$ cat src/rtl/sram_bist.sv
// sram_bist -- march-style write-then-read self test for an external SRAM
// reached through a simple request/acknowledge controller port.
//
// The test writes P(a) to every address 0..LAST_ADDR, then reads each
// address back and compares it with P(a). The pattern is
//   P(a) = a[7:0] ^ a[15:8] ^ {4'h0, a[19:16]} ^ seed
// and address bits above ADDR_W count as zero. Mismatches are counted,
// saturating at 16'hFFFF, and the first failing address is captured.
// A request that waits TIMEOUT cycles without an acknowledge aborts the test.
//
// Ports
//   i_clk        sole clock, rising edge
//   i_rst_n      asynchronous active-low reset
//   i_start      one-cycle start pulse; ignored while o_busy=1
//   i_seed       pattern seed, sampled when a start is accepted
//   o_req        transaction request to the SRAM controller
//   o_we         1 = write, 0 = read; valid while o_req=1
//   o_addr       transaction address
//   o_wdata      write data
//   i_ack        controller completion strobe
//   i_rdata      read data, valid only in the i_ack cycle of a read
//   o_busy       test in progress (WRITE or READ)
//   o_done       test finished; held until the next accepted start
//   o_pass       valid with o_done: no mismatches and no timeout
//   o_timeout    test aborted by an acknowledge timeout
//   o_err_cnt    mismatch count (saturating)
//   o_fail_addr  address of the first mismatch
//   o_led        on when passed, blinking while busy, off otherwise
//   dbg_state    current FSM state (IDLE=0, WRITE=1, READ=2, DONE=3)
//
// Handshake: o_req/o_we/o_addr/o_wdata come straight from registers and do
// not change while o_req=1. A transaction completes in the cycle where
// o_req=1 and i_ack=1. The next cycle always has o_req=0 (gap), and the
// following transaction raises o_req one cycle later. i_ack seen while
// o_req=0 has no effect.

module sram_bist #(
    parameter int unsigned ADDR_W    = 20,
    parameter int unsigned LAST_ADDR = 2**ADDR_W - 1,
    parameter int unsigned TIMEOUT   = 1024
) (
    input  logic              i_clk,
    input  logic              i_rst_n,
    input  logic              i_start,
    input  logic [7:0]        i_seed,
    output logic              o_req,
    output logic              o_we,
    output logic [ADDR_W-1:0] o_addr,
    output logic [7:0]        o_wdata,
    input  logic              i_ack,
    input  logic [7:0]        i_rdata,
    output logic              o_busy,
    output logic              o_done,
    output logic              o_pass,
    output logic              o_timeout,
    output logic [15:0]       o_err_cnt,
    output logic [ADDR_W-1:0] o_fail_addr,
    output logic              o_led,
    output logic [1:0]        dbg_state
);

    // The wait counter only has to reach TIMEOUT-1: the abort fires on the
    // TIMEOUT-th unacknowledged request cycle.
    localparam int unsigned WAIT_W = (TIMEOUT < 2) ? 1 : $clog2(TIMEOUT);
    localparam logic [WAIT_W-1:0] WAIT_LAST = WAIT_W'(TIMEOUT - 1);
    localparam logic [ADDR_W-1:0] LAST      = ADDR_W'(LAST_ADDR);
    localparam int unsigned LED_W = 22;

    typedef enum logic [1:0] {
        IDLE  = 2'd0,
        WRITE = 2'd1,
        READ  = 2'd2,
        DONE  = 2'd3
    } state_t;

    state_t              state_q, state_d;
    logic                req_q, req_d;
    logic                we_q, we_d;
    logic [ADDR_W-1:0]   addr_q, addr_d;
    logic [7:0]          wdata_q, wdata_d;
    logic [7:0]          seed_q, seed_d;
    logic [15:0]         err_q, err_d;
    logic [ADDR_W-1:0]   fail_q, fail_d;
    logic                done_q, done_d;
    logic                pass_q, pass_d;
    logic                timeout_q, timeout_d;
    logic [WAIT_W-1:0]   wait_q, wait_d;
    logic [LED_W-1:0]    led_cnt_q, led_cnt_d;
    logic                led_q, led_d;

    function automatic logic [7:0] pattern(input logic [ADDR_W-1:0] a,
                                           input logic [7:0]        s);
        logic [19:0] x;
        x = 20'(a);  // zero-extends narrow address buses
        return x[7:0] ^ x[15:8] ^ {4'h0, x[19:16]} ^ s;
    endfunction

    // Next-state and next-output logic.
    always_comb begin
        state_d   = state_q;
        req_d     = req_q;
        we_d      = we_q;
        addr_d    = addr_q;
        wdata_d   = wdata_q;
        seed_d    = seed_q;
        err_d     = err_q;
        fail_d    = fail_q;
        done_d    = done_q;
        pass_d    = pass_q;
        timeout_d = timeout_q;
        wait_d    = wait_q;
        led_cnt_d = led_cnt_q;
        led_d     = led_q;

        case (state_q)
            IDLE, DONE: begin
                if (i_start) begin
                    state_d   = WRITE;
                    req_d     = 1'b1;
                    we_d      = 1'b1;
                    addr_d    = '0;
                    wdata_d   = pattern('0, i_seed);
                    seed_d    = i_seed;
                    err_d     = '0;
                    fail_d    = '0;
                    done_d    = 1'b0;
                    pass_d    = 1'b0;
                    timeout_d = 1'b0;
                    wait_d    = '0;
                    led_cnt_d = '0;
                    led_d     = 1'b0;
                end
            end

            WRITE, READ: begin
                led_cnt_d = led_cnt_q + LED_W'(1);
                if (&led_cnt_q) begin
                    led_d = ~led_q;
                end

                if (req_q) begin
                    if (i_ack) begin
                        // Completion: drop the request for the gap cycle.
                        req_d = 1'b0;
                        if (state_q == READ && i_rdata != pattern(addr_q, seed_q)) begin
                            if (err_q != 16'hFFFF) begin
                                err_d = err_q + 16'd1;
                            end
                            if (err_q == 16'd0) begin
                                fail_d = addr_q;
                            end
                        end
                        if (addr_q == LAST) begin
                            if (state_q == WRITE) begin
                                state_d = READ;
                                addr_d  = '0;
                            end else begin
                                state_d = DONE;
                                we_d    = 1'b0;
                                done_d  = 1'b1;
                                pass_d  = (err_d == 16'd0);
                            end
                        end else begin
                            addr_d = addr_q + ADDR_W'(1);
                        end
                    end else if (wait_q == WAIT_LAST) begin
                        state_d   = DONE;
                        req_d     = 1'b0;
                        we_d      = 1'b0;
                        done_d    = 1'b1;
                        pass_d    = 1'b0;
                        timeout_d = 1'b1;
                    end else begin
                        wait_d = wait_q + WAIT_W'(1);
                    end
                end else begin
                    // Gap cycle: set up the next transaction for the
                    // already-advanced address and restart the wait count.
                    req_d   = 1'b1;
                    we_d    = (state_q == WRITE);
                    wdata_d = pattern(addr_q, seed_q);
                    wait_d  = '0;
                end
            end

            default: begin
                state_d = IDLE;
            end
        endcase
    end

    always_ff @(posedge i_clk or negedge i_rst_n) begin
        if (!i_rst_n) begin
            state_q   <= IDLE;
            req_q     <= 1'b0;
            we_q      <= 1'b0;
            addr_q    <= '0;
            wdata_q   <= '0;
            seed_q    <= '0;
            err_q     <= '0;
            fail_q    <= '0;
            done_q    <= 1'b0;
            pass_q    <= 1'b0;
            timeout_q <= 1'b0;
            wait_q    <= '0;
            led_cnt_q <= '0;
            led_q     <= 1'b0;
        end else begin
            state_q   <= state_d;
            req_q     <= req_d;
            we_q      <= we_d;
            addr_q    <= addr_d;
            wdata_q   <= wdata_d;
            seed_q    <= seed_d;
            err_q     <= err_d;
            fail_q    <= fail_d;
            done_q    <= done_d;
            pass_q    <= pass_d;
            timeout_q <= timeout_d;
            wait_q    <= wait_d;
            led_cnt_q <= led_cnt_d;
            led_q     <= led_d;
        end
    end

    assign o_req       = req_q;
    assign o_we        = we_q;
    assign o_addr      = addr_q;
    assign o_wdata     = wdata_q;
    assign o_busy      = (state_q == WRITE) || (state_q == READ);
    assign o_done      = done_q;
    assign o_pass      = pass_q;
    assign o_timeout   = timeout_q;
    assign o_err_cnt   = err_q;
    assign o_fail_addr = fail_q;
    assign o_led       = (state_q == DONE) ? pass_q : (o_busy ? led_q : 1'b0);
    assign dbg_state   = state_q;

endmodule

$ cat config.mk
export PLATFORM = asap7
export DESIGN_NAME = sram_bist
export DESIGN_NICKNAME = d
export VERILOG_FILES = /design/src/rtl/sram_bist.sv
export SDC_FILE = /design/constraint.sdc
export NUM_CORES = 1
export LEC_CHECK = 0
export ABC_AREA = 1
export BUFFER_PORTS_ARGS = -buffer_cell BUFx4_ASAP7_75t_R
export CORE_ASPECT_RATIO = 1.75
export CORE_MARGIN = 1.5
export CORE_UTILIZATION = 35
export CORNER = TC
export DETAILED_ROUTE_END_ITERATION = 6
export PLACE_DENSITY = 0.55
export SYNTH_ARGS = -nofsm -noshare
export SYNTH_HDL_FRONTEND = slang
export SYNTH_SLANG_ARGS = --single-unit
$ cat constraint.sdc
# times in ps, capacitances in fF
create_clock -name i_clk -period 540 [get_ports i_clk]
set_clock_uncertainty 15 [all_clocks]
set_input_delay 108 -clock i_clk [delete_from_list [all_inputs] [get_ports i_clk]]
set_output_delay 108 -clock i_clk [all_outputs]
set_load 1 [all_outputs]
## After elaboration in Yosys (flattened, before gate mapping)

Cells that the tools add are included.

- Bits in registers: 112
- Bits in latches: 0
- Bits in writable memories: 0
- ROM bits: 0
- Output and inout bits: 73
- Memories: 0

- Add/subtract/negate cells: 4
- Multiply operators: 0
- Divide/modulo/power cells: 0
- Order comparisons: 0
- Equality and inequality tests: 25
- Shifts and indexed selects: 0
- Mux-type cells: 67
- Bitwise logic cells: 4
- Reductions and logical operators: 19

Operators by type and width:

| kind | number |
|---|---|
| $mux 20 | 9 |
| $mux 16 | 8 |
| $pmux 20 s2 | 2 |
| $pmux 22 s2 | 1 |
| $mux 10 | 4 |
| $logic_not 16->1 | 2 |
| $pmux 16 s2 | 1 |
| $mux 1 | 25 |
| $add 22x1->22 const B | 1 |
| $mux 22 | 1 |
| $reduce_and 22->1 | 1 |
| $add 20x1->20 const B | 1 |
| $eq 20x20->1 const B | 1 |
| $pmux 10 s2 | 1 |
| $ne 2x2->1 const B | 9 |
| $ne 3x3->1 const B | 6 |
| $add 16x1->16 const B | 1 |
| $mux 8 | 2 |
| $ne 16x16->1 const B | 1 |
| $pmux 8 s2 | 1 |
| $reduce_and 4->1 | 4 |
| $xor 8x8->8 | 2 |
| $ne 4x4->1 const B | 3 |
| $pmux 1 s2 | 6 |
| other kinds (16) | 26 |

## Logic depth before layout (Yosys ltp)

Gate-level depths: netlist (run 1).

- Depth in word-level cells: 15
- Gate-level depth with buffers: 15

## Worst setup path after synthesis (run 1)

No wires, ideal clock.

- Path kind: register -> register
- Start: register addr_q[3] (netlist: o_addr[3])
- End: register fail_q[11] (netlist: o_fail_addr[11])
- Arrival: 376.2 ps
- Path slack: 130.0 ps
- Stages on the path, launching flop included: 13
- Period minus slack after synthesis: 410.0 ps
- Cell sequence: DFFASRHQNx1 -> XOR2x2 -> XOR2x2 -> XOR2x1 -> NAND2x1 -> NOR2x1 -> AOI21x1 -> AO21x1 -> NAND2x1 -> INVx2 -> BUFx6f -> AND3x1 -> AO21x2

- Cells in the longest elaborated chain, start to end: 7

Ends and longest elaborated chain:

| item | RTL line | text |
|---|---|---|
| start: declaration | 79 | `logic [ADDR_W-1:0] addr_q, addr_d;` |
| start signal: assignment | 212 | `addr_q <= addr_d;` |
| $xor 8x8->8 | 95 | `return x[7:0] ^ x[15:8] ^ {4'h0, x[19:16]} ^ s;` |
| $xor 8x4->8 | 95 |  |
| $xor 8x8->8 | 95 |  |
| $ne 8x8->1 | 145 | `if (state_q == READ && i_rdata != pattern(addr_q, seed_q)) begin` |
| $logic_and 1x1->1 | 145 |  |
| $ne 2x2->1 (no line) | -- |  |
| $reduce_and 5->1 (no line) | -- |  |
| end signal: assignment | 216 | `fail_q <= fail_d;` |
| end: declaration | 83 | `logic [ADDR_W-1:0] fail_q, fail_d;` |

No other way between the ends.
A chain may end at the register's enable or synchronous reset.

## Worst setup path in the final report (run 1)

- Start: register state_q[0] (netlist: dbg_state[0])
- End: register fail_q[2] (netlist: o_fail_addr[2])

- Cells in the longest elaborated chain, start to end: 4

Ends and longest elaborated chain:

| item | RTL line | text |
|---|---|---|
| start: declaration | 76 | `state_t state_q, state_d;` |
| start signal: assignment | 209 | `state_q <= state_d;` |
| $eq 2x1->1 (tied with other cells) | 115 | `case (state_q)` |
| $reduce_or 2->1 / $logic_and 1x1->1 (equally long branches) | 115, 145 |  |
| $ne 2x2->1 (no line) | -- |  |
| $reduce_and 5->1 (no line) | -- |  |

Parallel ways exist; a longest one is shown, timed or not.

==> results of run 1 <==
-- stage by stage --
stage | setup WS [ps] | hold WS (ps) | power [W] | instances
after global placement | 68.4 | 41.2 | 0.000854 | 1128
final | 49.1 | 40.6 | 0.00101 | 1144
after CTS | 55.0 | 41.0 | 0.00102 | 1144
after global routing | 28.5 | 42.3 | 0.00106 | 1144
after floorplan | 130 | 39.8 | 0.000742 | 887
after detailed placement | 58.0 | 41.5 | 0.000857 | 1128
-- area by class of cell --
type	count	area (um^2)	share of cell area, %
Multi-Input combinational cell	502	53.1	42.6
Timing Repair Buffer	100	10.1	8.15
Tap cell	166	4.84	3.89
Sequential cell	112	42.5	34.1
Clock inverter	7	1.40	1.12
Clock buffer	9	1.57	1.26
Tie cell	112	4.90	3.93
Inverter	136	6.14	4.93
-- flip-flops by register name, indices dropped and copies added (netlist names) --
| register | flops |
|---|---|
| dbg_state | 2 |
| led_cnt_q | 22 |
| led_q | 1 |
| o_addr | 20 |
| o_done | 1 |
| o_err_cnt | 16 |
| o_fail_addr | 20 |
| o_pass | 1 |
| o_req | 1 |
| o_timeout | 1 |
| o_wdata | 8 |
| o_we | 1 |
| seed_q | 8 |
| wait_q | 10 |
-- report_power, final --
group	switching, W	internal [W]
clock	0.0000986	0.0000660
sequential	0.0000368	0.000223
combinational	0.000350	0.000238
-- how the worst max path moves through the flow --
stage	to	slack (ps)
6_report	o_fail_addr[2]	49
5_1_grt	o_fail_addr[6]	29
3_3_place_gp	o_fail_addr[17]	68
4_1_cts	o_fail_addr[0]	55
3_5_place_dp	o_fail_addr[0]	58
2_1_floorplan	o_fail_addr[11]	130
-- cell usage after synthesis (2+ instances only) --
library cell | n | area (um^2)
AND2x2 | 26 | 2.27
AND2x4 | 3 | 0.437
AND3x1 | 40 | 3.50
AND4x1 | 5 | 0.510
AO21x1 | 45 | 3.94
AO21x2 | 21 | 2.14
AO22x1 | 7 | 0.919
AO32x1 | 15 | 1.75
AOI21x1 | 25 | 2.92
AOI22x1 | 2 | 0.292
BUFx2 | 18 | 1.31
BUFx6f | 6 | 0.875
DFFASRHQNx1 | 112 | 42.5
INVx1 | 125 | 5.47
INVx2 | 10 | 0.583
NAND2x1 | 74 | 6.47
NAND3x1 | 13 | 2.08
NOR2x1 | 80 | 7.00
NOR2x2 | 4 | 0.583
NOR3x1 | 8 | 1.28
OA21x2 | 33 | 3.37
OAI21x1 | 31 | 3.62
OAI22x1 | 9 | 1.31
OR3x1 | 12 | 1.05
OR4x1 | 8 | 0.816
OR5x1 | 3 | 0.350
XNOR2x2 | 3 | 0.481
XOR2x1 | 6 | 1.05
XOR2x2 | 24 | 3.85
-- metal layers --
layer | global-route usage [%] | share of wire [%]
M2 | 15.0 | 36
M5 | 1.86 | 2.1
M6 | 0 | 0
M7 | 0 | 0
M4 | 2.24 | 7.3
M3 | 16.4 | 54
-- logic make-up (layout without fill, tap and decap cells) --
group / Yosys count / after routing / share of synthesized area [%]
compound gates: 190 / 190 / 19.8
xor+xnor: 33 / 33 / 5.17
buf+inv: 161 / 252 / 8.09
flops: 112 / 112 / 40.8
other cells: 1 / 112 / 0.0421
simple gates: 279 / 279 / 26.0
-- worst reg2reg max path: cells and delay by family, from the launching register on --
family	cells	stage delay, ps
buf+inv	4	123
compound gates	1	25
flops	1	79
simple gates	7	245
==> impl_metrics.csv, run 1 <==
group,metric,value,unit
status,status,"finished, final reports clean",
clock_network,cts_buffers,9,
timing,slew_viol_final,0,
clock_network,clock-sinks,112,
critical_path,r2r_slack,49,ps
clock_network,cts_tree,"built",
detailed_routing,vias_per_cell,6.45,
detailed_routing,vias,7378,
min_path,hold_path.startpoint,"wait_q[6]",
clock_network,insertion_delay,60,ps
min_path,hold_end,"wait_q[6]",
synth,seq_area_frac_synth,40.8,%
layout,finalNetCount,993,
detailed_routing,wirelength,2490,um
global_route,grt_pass1_vias,6821,
timing,totalNegativeSetupSlack,0,ps
run,max-cap-violations,0,
timing,worst_pin_slew,219,ps
clock_network,cts_setup_buffers,0,
synth,yosysWarnings,1,
timing,grt_setup_unrepaired,"false",
global_route,grt_max_degree,63,
clock_network,clockBufferDepth,2,
synth,synthFlopType,"DFFASRHQNx1",
layout,finalInstanceArea,125,um^2
synth,syn-instance-count,776,
timing,finalCritPeriodShare,90.9,%
floorplanning,io_pins,93,
critical_path,arrival,531,ps
synth,syn_area_per_cell,0.134,um^2
placement,gp_congestion,0.549,
floorplanning,die_w,16.0,um
critical_path,critical_path.startpoint_type,"flip-flop",
floorplanning,rows,83,
critical_path,rr_worst_depth,12,
detailed_routing,m4_length,183,um
critical_path,cp_cell_sequence,"INVx4, NOR2x1, INVx2, AND2x4, NOR2x2, AND2x4, NOR2x1, INVx2, NAND2x1, INVx2, AND3x1, AO21x2",
global_route,grt_overflow,0,
layout,diodes,0,
detailed_routing,wl_m2,900,um
timing,period_needed,491,ps
layout,layout_common_cells,"INVx1, DFFASRHQNx1, TIEHIx1, BUFx4, NOR2x1",
timing,finalSetupViolCount,0,
critical_path,path_max_fanout,20,
layout,final_common_cell,"INVx1",
detailed_routing,first_pass_iters,3,
global_route,track_usage,7.35,%
critical_path,timing.rr.end,"o_fail_addr[2]",
clock_network,cts_max_level,3,
detailed_routing,antenna_left,0,
floorplanning,die_area,414,um^2
critical_path,cp_num_buf_inv,4,
floorplanning,start_util,35.6,%
floorplanning,die_h,25.8,um
detailed_routing,wl_m3,1360,um
critical_path,worstPathRequired,580,ps
synth,async_flop_share,100,%
detailed_routing,drt_iter0_drc,127,
critical_path,critPathSlowestCell,"DFFASRHQNx1",
timing,slew_headroom,31.6,%
critical_path,startpoint,"dbg_state[0]",
placement,dpl.hpwl,1930,um
clock_network,cts_hold_buf,0,
clock_network,root_buffer,"BUFx8",
synth,syn_area,104,um^2
placement,port-buffer-count,92,
critical_path,path_depth,12,
synth,synth_cell_types,37,
timing,fmax,2040,MHz
critical_path,crit_top_cell,"INVx2",
timing,hold_viol_final,0,
layout,area_growth,19.8,%
critical_path,reg2reg_from,"dbg_state[0]",
critical_path,path_class,"reg2reg",
global_route,grt_pass1_wl,3800,um
layout,drive_gt1_share,24.9,%
detailed_routing,drc,0,
min_path,hold_path_class,"reg2reg",
min_path,whs_path_depth,1,
floorplanning,coreArea,292,um^2
critical_path,slowest_delay,79,ps
detailed_routing,post_drt_wl_per_cell,2.18,um
critical_path,end_kind,"flip-flop",
layout,n_fill_cell,1571,
layout,final_core_util,42.7,%
clock_network,clk_pin_slew,22,ps
clock_network,postCtsResizedCells,0,
power,power_leakage,92.7,nW
critical_path,critPathTopFamily,"simple AND/OR/NAND/NOR gates",
power,max-vdd-ir-drop,2.12,mV
synth,ys_seq_elements,112,
placement,dpl_cell_area,122,um^2
power,power_density,8130,nW/um^2
Note: power is estimated with default switching activity, not from simulation.
==> run 2: changes to the inputs <==
==> constraint.sdc (replaced) <==
# times in ps, capacitances in fF
create_clock -name i_clk -period 480 [get_ports i_clk]
set_clock_uncertainty 15 [all_clocks]
set_input_delay 96 -clock i_clk [delete_from_list [all_inputs] [get_ports i_clk]]
set_output_delay 96 -clock i_clk [all_outputs]
set_load 1 [all_outputs]
==> run 2 against run 1 <==
Global-route usage is essentially flat. Count of clock-buffer cells in the layout grew 3. Hold slack got worse by 1.4 ps. Die area unchanged. Critical path depth is the same. Via count increased by 0.42%. Wire length up 0.28%. Register-to-register slack got worse by 26 ps. Clock power increased by 19%. Cell count is 0.79% higher. Flip-flop and latch count unchanged. Setup slack worse by 26 ps.
==> impl_metrics.csv, run 2 (synthesized netlist as in run 1, its figures left out) <==
group,metric,value,unit
clock_network,insertion_delay,60,ps
detailed_routing,wl_m3,1360,um
timing,finalCritPeriodShare,95.2,%
timing,slew_viol_final,0,
critical_path,cp_num_buf_inv,1,
layout,diodes,0,
layout,largest_reg_flops,22,
clock_network,cts_max_level,3,
floorplanning,die_area,414,um^2
timing,fmax,2190,MHz
power,clkPwrFrac,16.9,%
power,max-vdd-ir-drop,2.81,mV
floorplanning,coreArea,292,um^2
clock_network,clock-sinks,112,
floorplanning,die_h,25.8,um
detailed_routing,m4_length,176,um
critical_path,end_kind,"flip-flop",
detailed_routing,first_pass_iters,4,
run,max-cap-violations,0,
power,power_leakage,94.8,nW
critical_path,critPathSlowestCell,"DFFASRHQNx1",
layout,layout_common_cells,"INVx1, DFFASRHQNx1, TIEHIx1, BUFx4, NOR2x1",
critical_path,slowest_delay,87,ps
critical_path,cp_cell_sequence,"NOR2x1, NAND3x1, NOR2x2, NAND3x2, NOR3x2, NAND3x1, INVx1, AND3x2, NOR2x2, NAND2x1, NOR2x1, OA21x2",
layout,area_growth,20.2,%
power,p_comb_share,58.0,%
placement,port-buffer-count,92,
floorplanning,io_pins,93,
placement,gp_congestion,0.551,
global_route,grt_max_degree,70,
layout,finalNetCount,1002,
clock_network,clk_pin_slew,21,ps
detailed_routing,vias,7409,
floorplanning,start_util,35.6,%
timing,totalNegativeSetupSlack,0,ps
timing,slew_headroom,33.2,%
detailed_routing,vias_per_cell,6.43,
layout,n_fill_cell,1569,
layout,final_common_cell,"INVx1",
critical_path,path_class,"reg2reg",
layout,finalInstanceArea,125,um^2
critical_path,arrival,486,ps
global_route,grt_pass1_vias,6821,
timing,hold_viol_final,0,
layout,regMostFlops,"led_cnt_q",
layout,drive_gt1_share,25.7,%
critical_path,path_max_fanout,18,
clock_network,cts_tree,"built",
timing,grt_setup_unrepaired,"false",
clock_network,cts_buffers,9,
timing,finalSetupViolCount,0,
global_route,grt_pass1_wl,3820,um
power,power_density,9290,nW/um^2
global_route,track_usage,7.38,%
min_path,hold_path_class,"in2async",
global_route,grt_overflow,0,
critical_path,critical_path.startpoint_type,"flip-flop",
power,p_sw_share,46.5,%
detailed_routing,wirelength,2500,um
detailed_routing,post_drt_wl_per_cell,2.17,um
power,pwr-share-seq,25.1,%
floorplanning,rows,83,
floorplanning,die_w,16.0,um
detailed_routing,wl_m2,902,um
critical_path,worstPathRequired,509,ps
power,switchingPower,0.000540,W
clock_network,clockBufferDepth,2,
status,status,"finished, final reports clean",
placement,dpl.hpwl,1960,um
detailed_routing,antenna_left,0,
detailed_routing,drt_iter0_drc,163,
clock_network,root_buffer,"BUFx8",
critical_path,critPathTopFamily,"simple AND/OR/NAND/NOR gates",
timing,worst_pin_slew,214,ps
placement,dpl_cell_area,122,um^2
power,internal-power,0.000621,W
detailed_routing,drc,0,
timing,period_needed,457,ps
run 2: cell types whose count changed in the layout (fill, tap and decap cells not counted), sizes merged:
cell / change
BUF: +12
CKINVDC: -3
run 2: per-layer routing:
layer	part of all wire [%]	GRT usage [%]	vias to the layer above
M1	-	-	2808
M2	36	15.0	4236
M3	54	16.4	311
M4	7.0	2.26	51
M5	2.3	1.95	3
M6	0.080	0	0
M7	0	0	-
run 2: path summary, 6_finish.rpt:
| check | start | end | slack (ps) | depth (start not counted) |
|---|---|---|---|---|
| worst max register to register | o_addr[4] | o_addr[10] | 23 | 12 |
| worst min-delay path | i_rst_n | o_err_cnt[0] | 39 | 1 |
| worst max-delay path | o_addr[4] | o_addr[10] | 23 | 12 |
| min in group i_clk | wait_q[6] | wait_q[6] | 40 | 1 |
| worst min register to register | wait_q[6] | wait_q[6] | 40 | 1 |
| max in group asynchronous | i_rst_n | o_fail_addr[3] | 310 | 2 |
run 2: what timing repair did:
item                       CTS  global route
resized for setup            0             1
hold buffers                 0             0
setup endpoints to repair    0            18
setup buffers                0             0
run 2: stage by stage:
stage,hold WS [ps],worst slack [ps],power [W],utilization [%],instances
after floorplan,39.8,70.0,0.000835,-,887
after global placement,40.9,25.7,0.000972,42.0,1137
after detailed placement,41.8,17.1,0.000975,42.0,1137
after CTS,41.3,15.0,0.00117,42.8,1153
after global routing,39.8,0.676,0.00121,42.9,1153
final,39.2,23.0,0.00116,42.9,1153
run 2: power by group through the flow:
stage	Clock, W	Sequential, W	Combinational, W
floorplan	0	0.000291	0.000543
global placement	0	0.000297	0.000675
detailed placement	0	0.000298	0.000677
CTS	0.000201	0.000292	0.000678
global route	0.000208	0.000295	0.000709
finish	0.000196	0.000292	0.000673
run 2: cell type report:
| cell class | instances | area, um^2 | share of cell area, % |
|---|---|---|---|
| clock buffers | 12 | 2.19 | 1.75 |
| clock inverters | 4 | 0.394 | 0.315 |
| inverters | 136 | 6.14 | 4.91 |
| multi-input cells | 502 | 53.1 | 42.5 |
| flip-flops and latches | 112 | 42.5 | 34.0 |
| well taps | 166 | 4.84 | 3.87 |
| tie cells | 112 | 4.90 | 3.92 |
| repair buffers | 109 | 11.0 | 8.79 |
==> run 3: changes to the inputs <==
--- a/config.mk
+++ b/config.mk
@@ -11,8 +11,9 @@
 export CORE_MARGIN = 1.5
 export CORE_UTILIZATION = 35
 export CORNER = TC
+export CTS_BUF_LIST = BUFx4_ASAP7_75t_R BUFx8_ASAP7_75t_R BUFx16f_ASAP7_75t_R
 export DETAILED_ROUTE_END_ITERATION = 6
-export PLACE_DENSITY = 0.55
+export PLACE_DENSITY_LB_ADDON = 0.12
 export SYNTH_ARGS = -nofsm -noshare
 export SYNTH_HDL_FRONTEND = slang
 export SYNTH_SLANG_ARGS = --single-unit
==> run 3 against run 2 <==
Non-clock buffer count unchanged. Global-route usage hardly changed. Setup slack worse by 6.7 ps. First-iteration DRC count is 17% lower. Largest power group unchanged. Clock power shrank 8%. Count of clock-buffer cells in the layout down 1. Combinational power is essentially flat.
==> impl_metrics.csv, run 3 (synthesized netlist as in run 1, its figures left out) <==
group,metric,value,unit
detailed_routing,dr.max_layer_used,"M5",
floorplanning,io_pins,93,
clock_network,clk_pin_slew,22,ps
critical_path,end_kind,"flip-flop",
floorplanning,start_util,35.6,%
clock_network,clock-sinks,112,
detailed_routing,wl_m3,1380,um
floorplanning,coreArea,292,um^2
layout,n_fill_cell,1610,
layout,area_growth,20.4,%
floorplanning,die_w,16.0,um
layout,drive_gt1_share,25.6,%
critical_path,cp_num_buf_inv,4,
clock_network,cts_buffers,9,
clock_network,insertion_delay,60,ps
floorplanning,die_h,25.8,um
global_route,grt_max_degree,61,
floorplanning,rows,83,
critical_path,critical_path.startpoint_type,"flip-flop",
clock_network,root_buffer,"BUFx8",
timing,worst_hold_slack,27.2,ps
min_path,hold_path_class,"in2async",
critical_path,path_max_fanout,20,
critical_path,slowest_delay,79,ps
critical_path,timing.rr.end,"o_fail_addr[15]",
placement,dpl.hpwl,1980,um
placement,port-buffer-count,92,
power,power_leakage,94.5,nW
critical_path,rr_worst_depth,12,
timing,worst_pin_slew,215,ps
detailed_routing,first_pass_iters,4,
detailed_routing,post_drt_wl_per_cell,2.19,um
layout,seq_area,42.5,um^2
layout,regMostFlops,"led_cnt_q",
run,max-cap-violations,0,
timing,totalNegativeSetupSlack,0,ps
timing,hold_viol_final,0,
detailed_routing,vias,7344,
critical_path,worstPathRequired,518,ps
timing,fmax,2160,MHz
timing,grt_setup_unrepaired,"false",
global_route,grt_overflow,0,
critical_path,reg2reg_from,"dbg_state[0]",
critical_path,critPathTopFamily,"simple AND/OR/NAND/NOR gates",
layout,final_common_cell,"INVx1",
status,status,"finished, final reports clean",
detailed_routing,vias_per_cell,6.37,
detailed_routing,drt_iter0_drc,136,
layout,largest_reg_flops,22,
power,power_density,9140,nW/um^2
critical_path,critPathSlowestCell,"DFFASRHQNx1",
layout,diodes,0,
global_route,grt_pass1_vias,6841,
detailed_routing,drc,0,
layout,layout_common_cells,"INVx1, DFFASRHQNx1, TIEHIx1, BUFx4, NOR2x1",
critical_path,path_class,"reg2reg",
layout,multiInputGateArea,53.1,um^2
power,max-vdd-ir-drop,2.66,mV
placement,gp_congestion,0.544,
layout,finalNetCount,1002,
detailed_routing,wl_m2,936,um
detailed_routing,wirelength,2520,um
timing,slew_viol_final,0,
timing,finalCritPeriodShare,96.6,%
clock_network,cts_tree,"built",
clock_network,clockBufferDepth,2,
critical_path,r2r_slack,16,ps
timing,finalSetupViolCount,0,
critical_path,arrival,502,ps
detailed_routing,antenna_left,0,
global_route,track_usage,7.41,%
clock_network,cts_max_level,3,
global_route,grt_pass1_wl,3840,um
critical_path,cp_cell_sequence,"INVx4, NOR2x1, INVx2, AND2x4, NOR2x2, AND2x4, NOR2x1, INVx3, NAND2x1, INVx2, AND3x1, AO21x2",
timing,period_needed,464,ps
detailed_routing,m4_length,161,um
floorplanning,die_area,414,um^2
timing,slew_headroom,32.7,%
clock_network,cts_setup_buffers,0,
-- run 3: report_power, final --
part	internal [W]	total [W]	switching, W
Sequential	0.000251	0.000292	0.0000417
Combinational	0.000275	0.000670	0.000395
Clock	0.0000805	0.000181	0.000101
-- run 3: worst max-delay path by stage --
stage	cells after the start	startpoint	to
finish	12	dbg_state[0]	o_fail_addr[15]
detailed placement	12	dbg_state[0]	o_fail_addr[8]
floorplan	12	o_addr[3]	o_fail_addr[11]
CTS	12	dbg_state[0]	o_fail_addr[8]
global route	12	dbg_state[0]	o_fail_addr[13]
global placement	12	dbg_state[0]	o_fail_addr[12]
-- run 3: worst reg2reg max path, delay by kind of cell, from the launching register on --
family                 cells  stage delay (ps)
AND/OR/NAND/NOR            7              231
buffers and inverters      4              110
flip-flops                 1               79
AO/OA/AOI/OAI              1               24
-- run 3: layout make-up --
cell class / count / share of cell area [%]
clock buffer: 11 / 1.48
clock inverter: 5 / 0.699
tie: 112 / 3.91
tap: 166 / 3.87
sequential: 112 / 33.9
inverter: 136 / 4.91
multi-input combinational: 502 / 42.4
timing repair buffer: 109 / 8.83
-- run 3: per-layer routing --
metal	track usage [%]	vias up
M4	2.13	42
M3	16.7	260
M1	-	2810
M6	0	0
M7	0	-
M5	1.76	0
M2	15.1	4232
-- run 3: repair_timing --
item | in CTS | in global routing
hold buffers | 0 | 0
setup endpoints to repair | 0 | 20
resized for setup | 0 | 1
-- run 3: metrics by stage --
step,utilization [%],setup slack [ps],power [W],std cells,area (um^2)
5_1_grt,42.9,0.212,0.00120,1153,125
3_5_place_dp,42.0,14.0,0.000975,1137,122
6_report,42.9,16.3,0.00114,1153,125
2_1_floorplan,-,70.0,0.000835,887,109
4_1_cts,42.9,11.6,0.00116,1153,125
3_3_place_gp,42.0,23.8,0.000974,1137,122
